[src/rtl/bpm_link_pkg.sv]
// Shared definitions for the BPM Aurora link: record layout, default magic
// and the transmit serializer state encoding.
package bpm_link_pkg;

  localparam int BPM_RECORD_WIDTH = 112;
  localparam int HDR_WIDTH        = 16;
  localparam int FIELD_WIDTH      = 32;
  localparam int HDR_LSB          = 96;
  localparam int X_LSB            = 64;
  localparam int Y_LSB            = 32;
  localparam int S_LSB            = 0;

  localparam logic [15:0] DEFAULT_MAGIC = 16'hA5BE;

  typedef enum logic [2:0] {
    IDLE,
    SEND_HDR,
    SEND_X,
    SEND_Y,
    SEND_S
  } bpm_tx_state_e;

endpackage

[src/rtl/bpm_record_fifo.sv]
// Synchronous record FIFO; read data is combinational from the read pointer,
// so the head record is visible the cycle after it is pushed.
module bpm_record_fifo
  import bpm_link_pkg::*;
#(
  parameter int  DEPTH = 4,
  parameter int  WIDTH = BPM_RECORD_WIDTH,
  localparam int LVL_W = $clog2(DEPTH) + 1,
  localparam int PTR_W = $clog2(DEPTH)
) (
  input  logic             i_clk,
  input  logic             i_rst,
  input  logic             i_push,
  input  logic [WIDTH-1:0] i_data,
  input  logic             i_pop,
  output logic [WIDTH-1:0] o_data,
  output logic             o_full,
  output logic             o_empty,
  output logic [LVL_W-1:0] o_level
);

  logic [WIDTH-1:0] r_mem [DEPTH];
  logic [PTR_W-1:0] r_wr_ptr;
  logic [PTR_W-1:0] r_rd_ptr;
  logic [LVL_W-1:0] r_level;

  always_ff @(posedge i_clk) begin
    if (i_push) r_mem[r_wr_ptr] <= i_data;
  end

  // Pointers wrap naturally because DEPTH is a power of two.
  always_ff @(posedge i_clk) begin
    if (i_rst) begin
      r_wr_ptr <= '0;
      r_rd_ptr <= '0;
      r_level  <= '0;
    end else begin
      if (i_push) r_wr_ptr <= r_wr_ptr + PTR_W'(1);
      if (i_pop)  r_rd_ptr <= r_rd_ptr + PTR_W'(1);
      case ({i_push, i_pop})
        2'b10:   r_level <= r_level + LVL_W'(1);
        2'b01:   r_level <= r_level - LVL_W'(1);
        default: r_level <= r_level;
      endcase
    end
  end

  assign o_data  = r_mem[r_rd_ptr];
  assign o_full  = (r_level == LVL_W'(DEPTH));
  assign o_empty = (r_level == '0);
  assign o_level = r_level;

endmodule

[src/rtl/write_bpm_link.sv]
// BPM Aurora link transmitter: queues 112-bit records and serializes each
// into a 4-word AXI-Stream packet {MAGIC,header}, X, Y, S with statistics.
module write_bpm_link
  import bpm_link_pkg::*;
#(
  parameter int          FIFO_DEPTH  = 4,
  parameter logic [15:0] MAGIC       = DEFAULT_MAGIC,
  parameter int          COUNT_WIDTH = 16,
  localparam int         LVL_W       = $clog2(FIFO_DEPTH) + 1
) (
  input  logic                        auroraUserClk,
  input  logic                        auroraUserReset,
  input  logic                        auroraFAstrobe,
  input  logic                        inhibit,
  input  logic                        counterClear,
  input  logic                        recordStrobe,
  input  logic [BPM_RECORD_WIDTH-1:0] recordData,
  output logic [31:0]                 TX_tdata,
  output logic                        TX_tvalid,
  output logic                        TX_tlast,
  input  logic                        TX_tready,
  output logic [COUNT_WIDTH-1:0]      sessionPacketCount,
  output logic [COUNT_WIDTH-1:0]      txPacketCount,
  output logic [COUNT_WIDTH-1:0]      dropCount,
  output logic [LVL_W-1:0]            fifoLevel,
  output logic                        busy
);

  bpm_tx_state_e               r_state;
  bpm_tx_state_e               w_state_nxt;
  logic [BPM_RECORD_WIDTH-1:0] r_hold;
  logic [BPM_RECORD_WIDTH-1:0] w_fifo_data;
  logic                        w_full;
  logic                        w_empty;
  logic                        w_last_hs;
  logic                        w_pop;
  logic                        w_req;
  logic                        w_push;
  logic                        w_drop;
  logic [COUNT_WIDTH-1:0]      r_tx_cnt;
  logic [COUNT_WIDTH-1:0]      r_drop_cnt;
  logic [COUNT_WIDTH-1:0]      r_sess_cnt;
  logic [COUNT_WIDTH-1:0]      r_sess_out;

  // SEND_S always drives tvalid, so its handshake is just tready.
  assign w_last_hs = (r_state == SEND_S) && TX_tready;
  assign w_pop     = !w_empty && ((r_state == IDLE) || w_last_hs);
  assign w_req     = recordStrobe && !inhibit;
  assign w_push    = w_req && (!w_full || w_pop);
  assign w_drop    = w_req && w_full && !w_pop;

  bpm_record_fifo #(
    .DEPTH (FIFO_DEPTH),
    .WIDTH (BPM_RECORD_WIDTH)
  ) u_fifo (
    .i_clk   (auroraUserClk),
    .i_rst   (auroraUserReset),
    .i_push  (w_push),
    .i_data  (recordData),
    .i_pop   (w_pop),
    .o_data  (w_fifo_data),
    .o_full  (w_full),
    .o_empty (w_empty),
    .o_level (fifoLevel)
  );

  always_ff @(posedge auroraUserClk) begin
    if (auroraUserReset) r_state <= IDLE;
    else                 r_state <= w_state_nxt;
  end

  // The holding register only changes on a pop, which keeps tdata stable under backpressure.
  always_ff @(posedge auroraUserClk) begin
    if (w_pop) r_hold <= w_fifo_data;
  end

  always_comb begin
    w_state_nxt = r_state;
    TX_tvalid   = 1'b0;
    TX_tlast    = 1'b0;
    TX_tdata    = '0;
    case (r_state)
      IDLE: begin
        if (w_pop) w_state_nxt = SEND_HDR;
      end
      SEND_HDR: begin
        TX_tvalid = 1'b1;
        TX_tdata  = {MAGIC, r_hold[HDR_LSB +: HDR_WIDTH]};
        if (TX_tready) w_state_nxt = SEND_X;
      end
      SEND_X: begin
        TX_tvalid = 1'b1;
        TX_tdata  = r_hold[X_LSB +: FIELD_WIDTH];
        if (TX_tready) w_state_nxt = SEND_Y;
      end
      SEND_Y: begin
        TX_tvalid = 1'b1;
        TX_tdata  = r_hold[Y_LSB +: FIELD_WIDTH];
        if (TX_tready) w_state_nxt = SEND_S;
      end
      SEND_S: begin
        TX_tvalid = 1'b1;
        TX_tlast  = 1'b1;
        TX_tdata  = r_hold[S_LSB +: FIELD_WIDTH];
        if (TX_tready) w_state_nxt = w_empty ? IDLE : SEND_HDR;
      end
      default: w_state_nxt = IDLE;
    endcase
  end

  always_ff @(posedge auroraUserClk) begin
    if (auroraUserReset) begin
      r_tx_cnt   <= '0;
      r_drop_cnt <= '0;
      r_sess_cnt <= '0;
      r_sess_out <= '0;
    end else begin
      if (counterClear)   r_tx_cnt <= '0;
      else if (w_last_hs) r_tx_cnt <= r_tx_cnt + 1'b1;

      if (counterClear) r_drop_cnt <= '0;
      else if (w_drop && (r_drop_cnt != {COUNT_WIDTH{1'b1}}))
        r_drop_cnt <= r_drop_cnt + 1'b1;

      // A packet finishing on the FA strobe belongs to the new session.
      if (auroraFAstrobe) begin
        r_sess_out <= r_sess_cnt;
        r_sess_cnt <= {{(COUNT_WIDTH-1){1'b0}}, w_last_hs};
      end else if (w_last_hs) begin
        r_sess_cnt <= r_sess_cnt + 1'b1;
      end
    end
  end

  assign sessionPacketCount = r_sess_out;
  assign txPacketCount      = r_tx_cnt;
  assign dropCount          = r_drop_cnt;
  assign busy               = (r_state != IDLE);

endmodule

[config.mk]
export PLATFORM = asap7
export DESIGN_NAME = write_bpm_link
export DESIGN_NICKNAME = d
export VERILOG_FILES = /design/src/rtl/bpm_link_pkg.sv /design/src/rtl/bpm_record_fifo.sv /design/src/rtl/write_bpm_link.sv
export SDC_FILE = /design/constraint.sdc
export NUM_CORES = 1
export LEC_CHECK = 0
export BUFFER_PORTS_ARGS = -buffer_cell BUFx2_ASAP7_75t_R
export CORE_MARGIN = 1
export CORE_UTILIZATION = 25
export CORNER = TC
export CTS_CLUSTER_SIZE = 16
export DETAILED_ROUTE_END_ITERATION = 8
export PLACE_DENSITY = 0.41
export SETUP_SLACK_MARGIN = 20.0
export SLEW_MARGIN = 5
export SYNTH_ARGS = -nofsm -noshare
export SYNTH_HDL_FRONTEND = slang
export SYNTH_HIERARCHICAL = 1
export SYNTH_MINIMUM_KEEP_SIZE = 0
export SYNTH_SLANG_ARGS = --single-unit
[constraint.sdc]
# times in ps, capacitances in fF
create_clock -name auroraUserClk -period 455 [get_ports auroraUserClk]
set_input_delay 45.5 -clock auroraUserClk [delete_from_list [all_inputs] [get_ports auroraUserClk]]
set_output_delay 45.5 -clock auroraUserClk [all_outputs]
set_load 0.5 [all_outputs]
==> results of run 1 <==
==> worst paths after layout <==
| kind | start | to | cells past startpoint |
|---|---|---|---|
| min reg2reg | dropCount[6] | dropCount[6] | 1 |
| min | recordData[12] | u_fifo/r_mem[3][12] | 4 |
| max reg2reg | r_state[2] | u_fifo/r_mem[1][52] | 10 |
| max | r_state[0] | TX_tdata[1] | 6 |
==> routing by layer <==
| metal | wire, um | part of all wire (%) |
|---|---|---|
| M2 | 4887 | 46 |
| M3 | 5042 | 47 |
| M4 | 489 | 4.6 |
| M5 | 216 | 2.0 |
| M6 | 0 | 0 |
| M7 | 0 | 0 |
==> power groups by stage <==
stage                     clock [mW]  sequential, mW  combinational [mW]
final                           1.32            3.30                2.83
after global routing            1.40            3.34                3.01
after CTS                       1.36            3.31                2.87
after detailed placement           0            3.36                2.68
after global placement             0            3.37                2.68
after floorplan                    0            3.30                2.29
==> sequential cells by signal, summed over array words and instances, names as in the netlist, 3 cells and up, named ones only <==
| register | cells |
|---|---|
| dropCount | 16 |
| r_hold | 112 |
| r_sess_cnt | 16 |
| r_state | 3 |
| sessionPacketCount | 16 |
| txPacketCount | 16 |
| u_fifo/o_level | 3 |
| u_fifo/r_mem | 448 |
==> area by class of cell <==
cell class              count  area [um^2]
clock inverters             5       0.8748
well taps                 373        10.88
repair buffers            726        56.85
inverters                 327        14.46
fillers                  7779         1153
multi-input cells        2028        188.1
flip-flops and latches    636        185.5
clock buffers              55        14.93
==> synth_stat cells, types with 3 or more instances <==
cell,number,area [um^2]
BUFx3,89,7.786
NOR2x1,539,47.15
INVx1,325,14.22
OR2x2,14,1.225
OR5x1,7,0.8165
OA21x2,8,0.8165
XNOR2x2,14,2.245
OAI21x1,25,2.916
AOI21x1,3,0.3499
AO221x1,16,2.333
BUFx6f,14,2.041
OAI22x1,32,4.666
AND3x2,4,0.4082
DFFHQNx1,636,185.5
BUFx2,113,8.238
OR4x1,15,1.531
AND3x1,73,6.386
BUFx4f,3,0.3499
BUFx12f,11,2.887
OA211x2,134,15.63
AND2x2,140,12.25
AND4x1,4,0.4082
NAND2x1,151,13.21
XOR2x2,4,0.6415
OR3x1,27,2.362
AO21x1,800,69.98
AO22x1,10,1.312
==> through the flow <==
step | hold slack, ps | util, % | setup WS (ps)
finish | 10.68 | 29.02 | 31.93
global route | 3.652 | 29.02 | 17.97
CTS | 1.275 | 28.98 | 18.58
detailed placement | 57.48 | 25.94 | 54.98
global placement | 56.31 | 25.94 | 57.43
floorplan | 52.59 | - | 103.2
==> kinds of logic after synthesis <==
family          Yosys count  synth area share, %
buf+inv                 557                8.713
compound gates         1032                24.13
xor+xnor                 18               0.7059
simple gates            978                21.11
flops                   636                45.35
==> critical path, cell delays in order, from the launching register on <==
cell      delay (ps)
DFFHQNx1          56
BUFx10            35
AND2x2            33
NAND2x1           18
INVx2             30
AO221x1           53
BUFx2             29
==> repair_timing <==
item | 4_1_cts | 5_1_grt
hold buffers | 452 | 0
endpoints found under the hold margin | 458 | 0
cloned | 1 | 0
resized for setup | 22 | 5
setup endpoints to repair | 31 | 111
setup buffers | 1 | 2
==> impl_metrics.yaml, run 1 <==
global_route:
  grt-ovfl-total: 0
  use_m2_pct: 17.12
  grtUsagem3_pct: 13.97
  grt_pass1_wl_um: 15520
  first_global_vias: 25700
  use_m4_pct: 1.354
  grt_usage_pct: 6.927
  grt_max_degree: 113
  grt-busiest-layer: "M2"
clock_network:
  cts_max_level: 2
  cts_buffer_depth: 3
  cts_buffers: 46
  clk_latency_ps: 106
  cts_sinks: 636
  cts_tree: "built"
  root_buffer: "BUFx8"
  clkTransAtPathRegs_ps: 15
floorplanning:
  core-area_um2: 1625
  start_util_pct: 25.17
  ios: 205
  fp.dieArea_um2: 1802
  die_w_um: 42.45
  fp-row-count: 149
  fp.dieH_um: 42.45
synthesis:
  synth_area_um2: 409.0
  yosysWarnings: 33
  synth_top_flop_cell: "DFFHQNx1"
  async_flop_share_pct: 0
  syn_area_per_cell_um2: 0.1270
  yosys.cell_types.count: 35
  synth_fp_nets: 3340
  yosysSeqAreaShare_pct: 45.35
  synth_seq_cells: 636
  synthCells: 3221
power:
  p_total_mw: 7.457
  leakage_nw: 413.4
  clock_power_share_pct: 17.7
  powerDensity_nw_per_um2: 15810
  p_sw_share_pct: 32.32
  internal-power_mw: 5.047
  irDropWorstVdd_v: 0.004237
  seqPwrFrac_pct: 44.3
  switchingPower_mw: 2.410
  power_frac_comb_pct: 37.9
finish:
  final_common_cell: "AO21x1"
  layout-drive-gt1-share_pct: 29.81
  nNetsFinal: 3884
  antenna_cells: 0
  final_cells: 4150
  design_area_um2: 471.6
  areaGrowthSynthToFinish_pct: 15.32
  mostFrequentLayoutCells: "800 x AO21x1, 665 x BUFx2, 634 x DFFHQNx1"
detailed_routing:
  drt_wl_total_um: 10640
  vias: 27990
  drcViolationCount: 0
  drt_iter0_markers: 612
  first_pass_iters: 4
  wl_per_cell_um: 2.563
  vias_per_cell: 6.745
  ant_nets: 0
place:
  placed_cell_area_um2: 421.5
  io_buffers: 204
  dpl.cell_count: 3633
  hpwlAfterDp_um: 7095
  gp_congestion: 0.5362
timing:
  max_freq_mhz: 2364
  timing.final.hold_violations: 0
  max_slew.worst_pin.slew_ps: 253.5
  setup_viol: 0
  fin_skew_ps: 12.50
  slew_viol_final: 0
  max_slew_margin_pct: 20.78
  final.setup.tns_ps: 0
  fin_crit_sh_pct: 92.98
  period_minus_slack_ps: 423.1
  rsz0062_at_grt: "true"
worst_hold_path:
  hp-class: "in -> reg"
worst_setup_path:
  cp.arrival_ps: 378
  end_kind: "output port"
  crit_type: "reg -> out"
  cp_data_required_time_ps: 410
  start_kind: "flop"
  reg2reg_setup_slack_ps: 36
  crit_fanout: 26
outcome:
  outcome: "completed"
run:
  cap_violations: 0
(Power assumes the default switching activity.)
==> run 2: changes to the inputs <==
--- a/config.mk
+++ b/config.mk
@@ -5,13 +5,13 @@
 export SDC_FILE = /design/constraint.sdc
 export NUM_CORES = 1
 export LEC_CHECK = 0
-export BUFFER_PORTS_ARGS = -buffer_cell BUFx2_ASAP7_75t_R
 export CORE_MARGIN = 1
 export CORE_UTILIZATION = 25
 export CORNER = TC
 export CTS_CLUSTER_SIZE = 16
 export DETAILED_ROUTE_END_ITERATION = 8
-export PLACE_DENSITY = 0.41
+export DONT_BUFFER_PORTS = 1
+export PLACE_DENSITY = 0.4
 export SETUP_SLACK_MARGIN = 20.0
 export SLEW_MARGIN = 5
 export SYNTH_ARGS = -nofsm -noshare
==> impl_metrics.yaml, run 2 (same netlist as run 1, synthesis figures left out) <==
outcome:
  outcome: "completed"
timing:
  timing.final.hold_violations: 0
  final.setup.tns_ps: 0
  slew_viol_final: 0
  fin_crit_sh_pct: 91.43
  max_slew.worst_pin.slew_ps: 224.2
  fin_skew_ps: 11.78
  setup_viol: 0
  max_slew_margin_pct: 29.95
  setup_slack_ps: 38.97
  period_minus_slack_ps: 416.0
  max_freq_mhz: 2404
  rsz0062_at_grt: "false"
worst_setup_path:
  cpPeakStageDelay_ps: 60
  cp_cell_sequence: "INVx2 > AND3x1 > INVx1 > AO21x2 > AND3x4 > BUFx6f > AND3x1 > BUFx6f > AND2x2 > AO21x1"
  cp_data_required_time_ps: 547
  reg2reg_setup_slack_ps: 39
  crit_type: "reg -> reg"
  crit_fanout: 63
  worstSetupStartpoint: "u_fifo/o_level[2]"
  start_kind: "flop"
  crit_end: "u_fifo/r_mem[0][88]"
  worstReg2RegStart: "u_fifo/o_level[2]"
  r2r_end: "u_fifo/r_mem[0][88]"
  ff2ff_path_depth: 10
  cp.arrival_ps: 508
  cp_slowest_cell: "DFFHQNx1"
  end_kind: "flop"
clock_network:
  cts_tree: "built"
  root_buffer: "BUFx8"
  clk_latency_ps: 106
  clkTransAtPathRegs_ps: 15
  cts_buffer_depth: 3
  cts_buffers: 45
  cts_max_level: 2
  cts_sinks: 636
floorplanning:
  fp.dieH_um: 42.45
  die_w_um: 42.45
  fp-row-count: 149
  fp.dieArea_um2: 1802
  ios: 205
  start_util_pct: 25.17
  core-area_um2: 1625
detailed_routing:
  wl_per_cell_um: 2.586
  drt_wl_total_um: 10670
  vias: 27950
  drt_iter0_markers: 541
  drcViolationCount: 0
  first_pass_iters: 4
  ant_nets: 0
  vias_per_cell: 6.776
global_route:
  grt-busiest-layer: "M2"
  grt_max_degree: 113
  grt-ovfl-total: 0
  use_m4_pct: 1.489
  grt_pass1_wl_um: 15590
  grtUsagem3_pct: 13.86
  use_m2_pct: 17.24
  first_global_vias: 25970
  grt_usage_pct: 6.969
finish:
  nNetsFinal: 3860
  areaGrowthSynthToFinish_pct: 14.67
  mostFrequentLayoutCells: "799 x AO21x1, 639 x BUFx2, 634 x DFFHQNx1"
  layout-drive-gt1-share_pct: 29.29
  antenna_cells: 0
  final_common_cell: "AO21x1"
  largest_register_ffs: 448
  final_cells: 4125
  final_core_util_pct: 28.86
  regMostFlops: "u_fifo/r_mem"
  top_regs: "u_fifo/r_mem x448, r_hold x112"
power:
  p_total_mw: 7.451
  powerDensity_nw_per_um2: 15890
  irDropWorstVdd_v: 0.005327
  leakage_nw: 406.5
place:
  hpwlAfterDp_um: 7129
  dpl.cell_count: 3434
  io_buffers: 0
  dp_slack_ps: 35.69
  gp_congestion: 0.5437
run:
  cap_violations: 0
worst_hold_path:
  hold-path-cell-count: 4
  hp-class: "in -> reg"
-- run 2: worst min-delay path by stage --
stage | endpoint | from
2_1_floorplan | u_fifo/r_wr_ptr[1] | auroraUserReset
3_3_place_gp | u_fifo/r_mem[3][58] | recordData[58]
3_5_place_dp | u_fifo/r_mem[3][95] | recordData[95]
4_1_cts | u_fifo/r_mem[3][8] | recordData[8]
5_1_grt | u_fifo/r_mem[3][79] | recordData[79]
6_report | u_fifo/r_mem[3][79] | recordData[79]
-- run 2: through the flow --
stage          instance area [um^2]  hold WS (ps)
3_5_place_dp                  406.8         54.16
6_report                      469.0         8.935
5_1_grt                       469.0         3.393
2_1_floorplan                 409.0         52.59
4_1_cts                       468.0        0.1115
3_3_place_gp                  406.8         54.00
-- run 2: worst max-delay path: cells and delay by family, from the launching register on --
| kind | cells | cell delay, ps |
|---|---|---|
| compound gates | 2 | 55 |
| buf+inv | 4 | 79 |
| flops | 1 | 60 |
| simple gates | 4 | 141 |
-- run 2: layout make-up --
type,count,area [um^2]
multi-input cells,2029,188.3
flip-flops and latches,636,185.5
well taps,373,10.88
repair buffers,702,54.57
clock buffers,55,14.43
inverters,327,14.51
clock inverters,3,0.7290
fillers,7763,1156
-- run 2: repair_timing --
action,in CTS,in global routing
hold buffers,628,1
hold endpoints to repair,499,1
gates resized for setup,10,13
gates cloned,0,1
endpoints found under the setup margin,27,91
setup buffers,0,3
pin swaps,1,3
-- run 2: power breakdown --
part	internal [mW]	total (mW)	switching, mW
sequential	2.85	3.30	0.444
combinational	1.51	2.86	1.35
clock	0.668	1.29	0.622
total	5.04	7.45	2.41
-- run 2: per-layer routing --
metal | routed length (um) | vias to the layer above
M4 | 518 | 164
M2 | 4926 | 15510
M6 | 0 | 0
M7 | 0 | -
M5 | 252 | 0
M1 | - | 11570
M3 | 4971 | 704
==> run 3: changes to the inputs <==
--- a/config.mk
+++ b/config.mk
@@ -5,6 +5,7 @@
 export SDC_FILE = /design/constraint.sdc
 export NUM_CORES = 1
 export LEC_CHECK = 0
+export CORE_ASPECT_RATIO = 0.9
 export CORE_MARGIN = 1
 export CORE_UTILIZATION = 25
 export CORNER = TC
==> impl_metrics.yaml, run 3 (same netlist as run 1, synthesis figures left out) <==
finish:
  largest_register_ffs: 448
  mostFrequentLayoutCells: "800 x AO21x1, 634 x DFFHQNx1, 539 x NOR2x1"
  layout-drive-gt1-share_pct: 26.65
  design_area_um2: 464.1
  antenna_cells: 0
  final_common_cell: "AO21x1"
  fillers: 7707
  areaGrowthSynthToFinish_pct: 13.49
  regMostFlops: "u_fifo/r_mem"
  nNetsFinal: 3728
  top_regs: "u_fifo/r_mem x448, r_hold x112"
worst_setup_path:
  cp_num_cells: 6
  r2r_end: "u_fifo/r_mem[1][60]"
  cp_slowest_cell: "DFFHQNx1"
  crit_fanout: 27
  crit_family: "buffers and inverters"
  cpPeakStageDelay_ps: 51
  crit_type: "reg -> out"
  start_kind: "flop"
  ff2ff_path_depth: 10
  cp.arrival_ps: 370
  worstSetupStartpoint: "r_state[0]"
  cp_data_required_time_ps: 410
  cp_cell_sequence: "BUFx4 > AND2x4 > NAND2x1 > BUFx4f > OAI22x1 > AO221x1"
  reg2reg_setup_slack_ps: 41
  worstReg2RegStart: "u_fifo/o_level[1]"
  crit_end: "TX_tdata[7]"
  end_kind: "output port"
  path_buf_inv: 2
timing:
  rsz0062_at_grt: "false"
  setup_viol: 0
  slew_viol_final: 0
  timing.final.hold_violations: 0
  max_freq_mhz: 2405
  final.setup.tns_ps: 0
  fin_skew_ps: 10.71
  period_minus_slack_ps: 415.8
  fin_crit_sh_pct: 91.38
  max_slew.worst_pin.slew_ps: 252.2
  max_slew_margin_pct: 21.19
floorplanning:
  ios: 205
  fp.dieH_um: 40.37
  start_util_pct: 25.21
  fp-row-count: 141
  die_w_um: 44.63
  fp.dieArea_um2: 1802
  core-area_um2: 1622
clock_network:
  cts_buffer_depth: 3
  root_buffer: "BUFx16f"
  cts_max_level: 2
  clk_latency_ps: 91
  cts_buffers: 45
  cts_tree: "built"
  cts_sinks: 636
  clkTransAtPathRegs_ps: 17
detailed_routing:
  vias: 27620
  ant_nets: 0
  drcViolationCount: 0
  wl_per_cell_um: 2.734
  drt_wl_total_um: 10870
  drt_iter0_markers: 518
  vias_per_cell: 6.951
  first_pass_iters: 4
worst_hold_path:
  hp-class: "in -> reg"
global_route:
  grt_max_degree: 113
  grt_usage_pct: 7.060
  first_global_vias: 24990
  grt-ovfl-total: 0
  grt_pass1_wl_um: 15660
power:
  seqPwrFrac_pct: 42.7
  leakage_nw: 406.3
  powerDensity_nw_per_um2: 16650
  irDropWorstVdd_v: 0.005348
  switchingPower_mw: 2.417
  internal-power_mw: 5.311
  p_sw_share_pct: 31.28
  clock_power_share_pct: 20.9
  power_frac_comb_pct: 36.4
place:
  hpwlAfterDp_um: 7116
  gp_congestion: 0.5552
  placed_cell_area_um2: 406.7
  io_buffers: 0
outcome:
  outcome: "completed"
run:
  cap_violations: 0
==> run 3: cell types whose count changed in the layout (fill, tap and decap cells not counted), moves of 2 or more <==
cell,delta
BUFx2,-133
BUFx24,+40
BUFx16f,-35
BUFx8,-5
BUFx4f,+2
INVx3,-2
==> run 3: per-layer routing <==
layer | share of wire, % | up-vias | track usage [%] | wire length [um]
M1 | - | 11310 | - | -
M2 | 48 | 15390 | 18.09 | 5200
M3 | 45 | 727 | 13.50 | 4853
M4 | 4.6 | 196 | 1.421 | 498
M5 | 2.9 | 4 | 1.485 | 312
M6 | 0 | 2 | 0 | 0
M7 | 0.0092 | - | 0 | 1
==> run 3: how the worst min path moves through the flow <==
stage                               start                    to  slack [ps]  cells after the start
after global placement    recordData[104]  u_fifo/r_mem[2][104]          54                      1
after detailed placement  recordData[100]  u_fifo/r_mem[2][100]          54                      1
final                           TX_tready            r_state[2]          12                      3
after global routing       recordData[27]   u_fifo/r_mem[0][27]           5                      4
after floorplan           auroraUserReset    u_fifo/r_wr_ptr[1]          53                      2
after CTS                  recordData[25]   u_fifo/r_mem[3][25]        0.05                      4
==> run 3: cell type report <==
| type | count | area, um^2 | share of cell area (%) |
|---|---|---|---|
| Tap cell | 353 | 10.29 | 2.218 |
| Clock inverter | 3 | 0.7290 | 0.1571 |
| Timing Repair Buffer | 570 | 44.94 | 9.681 |
| Sequential cell | 636 | 185.5 | 39.97 |
| Inverter | 327 | 14.46 | 3.116 |
| Clock buffer | 56 | 19.99 | 4.307 |
| Multi-Input combinational cell | 2029 | 188.2 | 40.55 |
==> run 3: power by group through the flow <==
stage	Clock [mW]	Sequential [mW]	Combinational, mW
2_1_floorplan	0	3.30	2.29
3_3_place_gp	0	3.36	2.62
3_5_place_dp	0	3.36	2.62
4_1_cts	1.65	3.31	2.85
5_1_grt	1.70	3.34	2.99
6_report	1.62	3.30	2.81
==> run 3: metrics by stage <==
stage / std cells / power, mW / setup WS (ps) / hold WS [ps] / util, %
global placement: 3417 / 5.985 / 64.91 / 53.98 / 25.08
global route: 3974 / 8.032 / 20.14 / 5.110 / 28.62
floorplan: 3221 / 5.591 / 103.2 / 52.59 / -
finish: 3974 / 7.729 / 39.22 / 11.61 / 28.62
CTS: 3973 / 7.800 / 21.24 / 0.04952 / 28.60
detailed placement: 3417 / 5.979 / 64.30 / 54.16 / 25.08
==> run 3: repair_timing <==
| action | CTS | global route |
|---|---|---|
| setup buffers | 0 | 0 |
| gates cloned | 0 | 1 |
| setup endpoints to repair | 26 | 54 |
| gates resized for setup | 7 | 6 |
| hold endpoints to repair | 495 | 0 |
| hold buffers | 497 | 0 |
==> run 3: tightest hold or removal path: cells and delay by family <==
kind                   cells  cell delay, ps
AND/OR/NAND/NOR            1              18
AO/OA/AOI/OAI              1              29
buffers and inverters      1              22
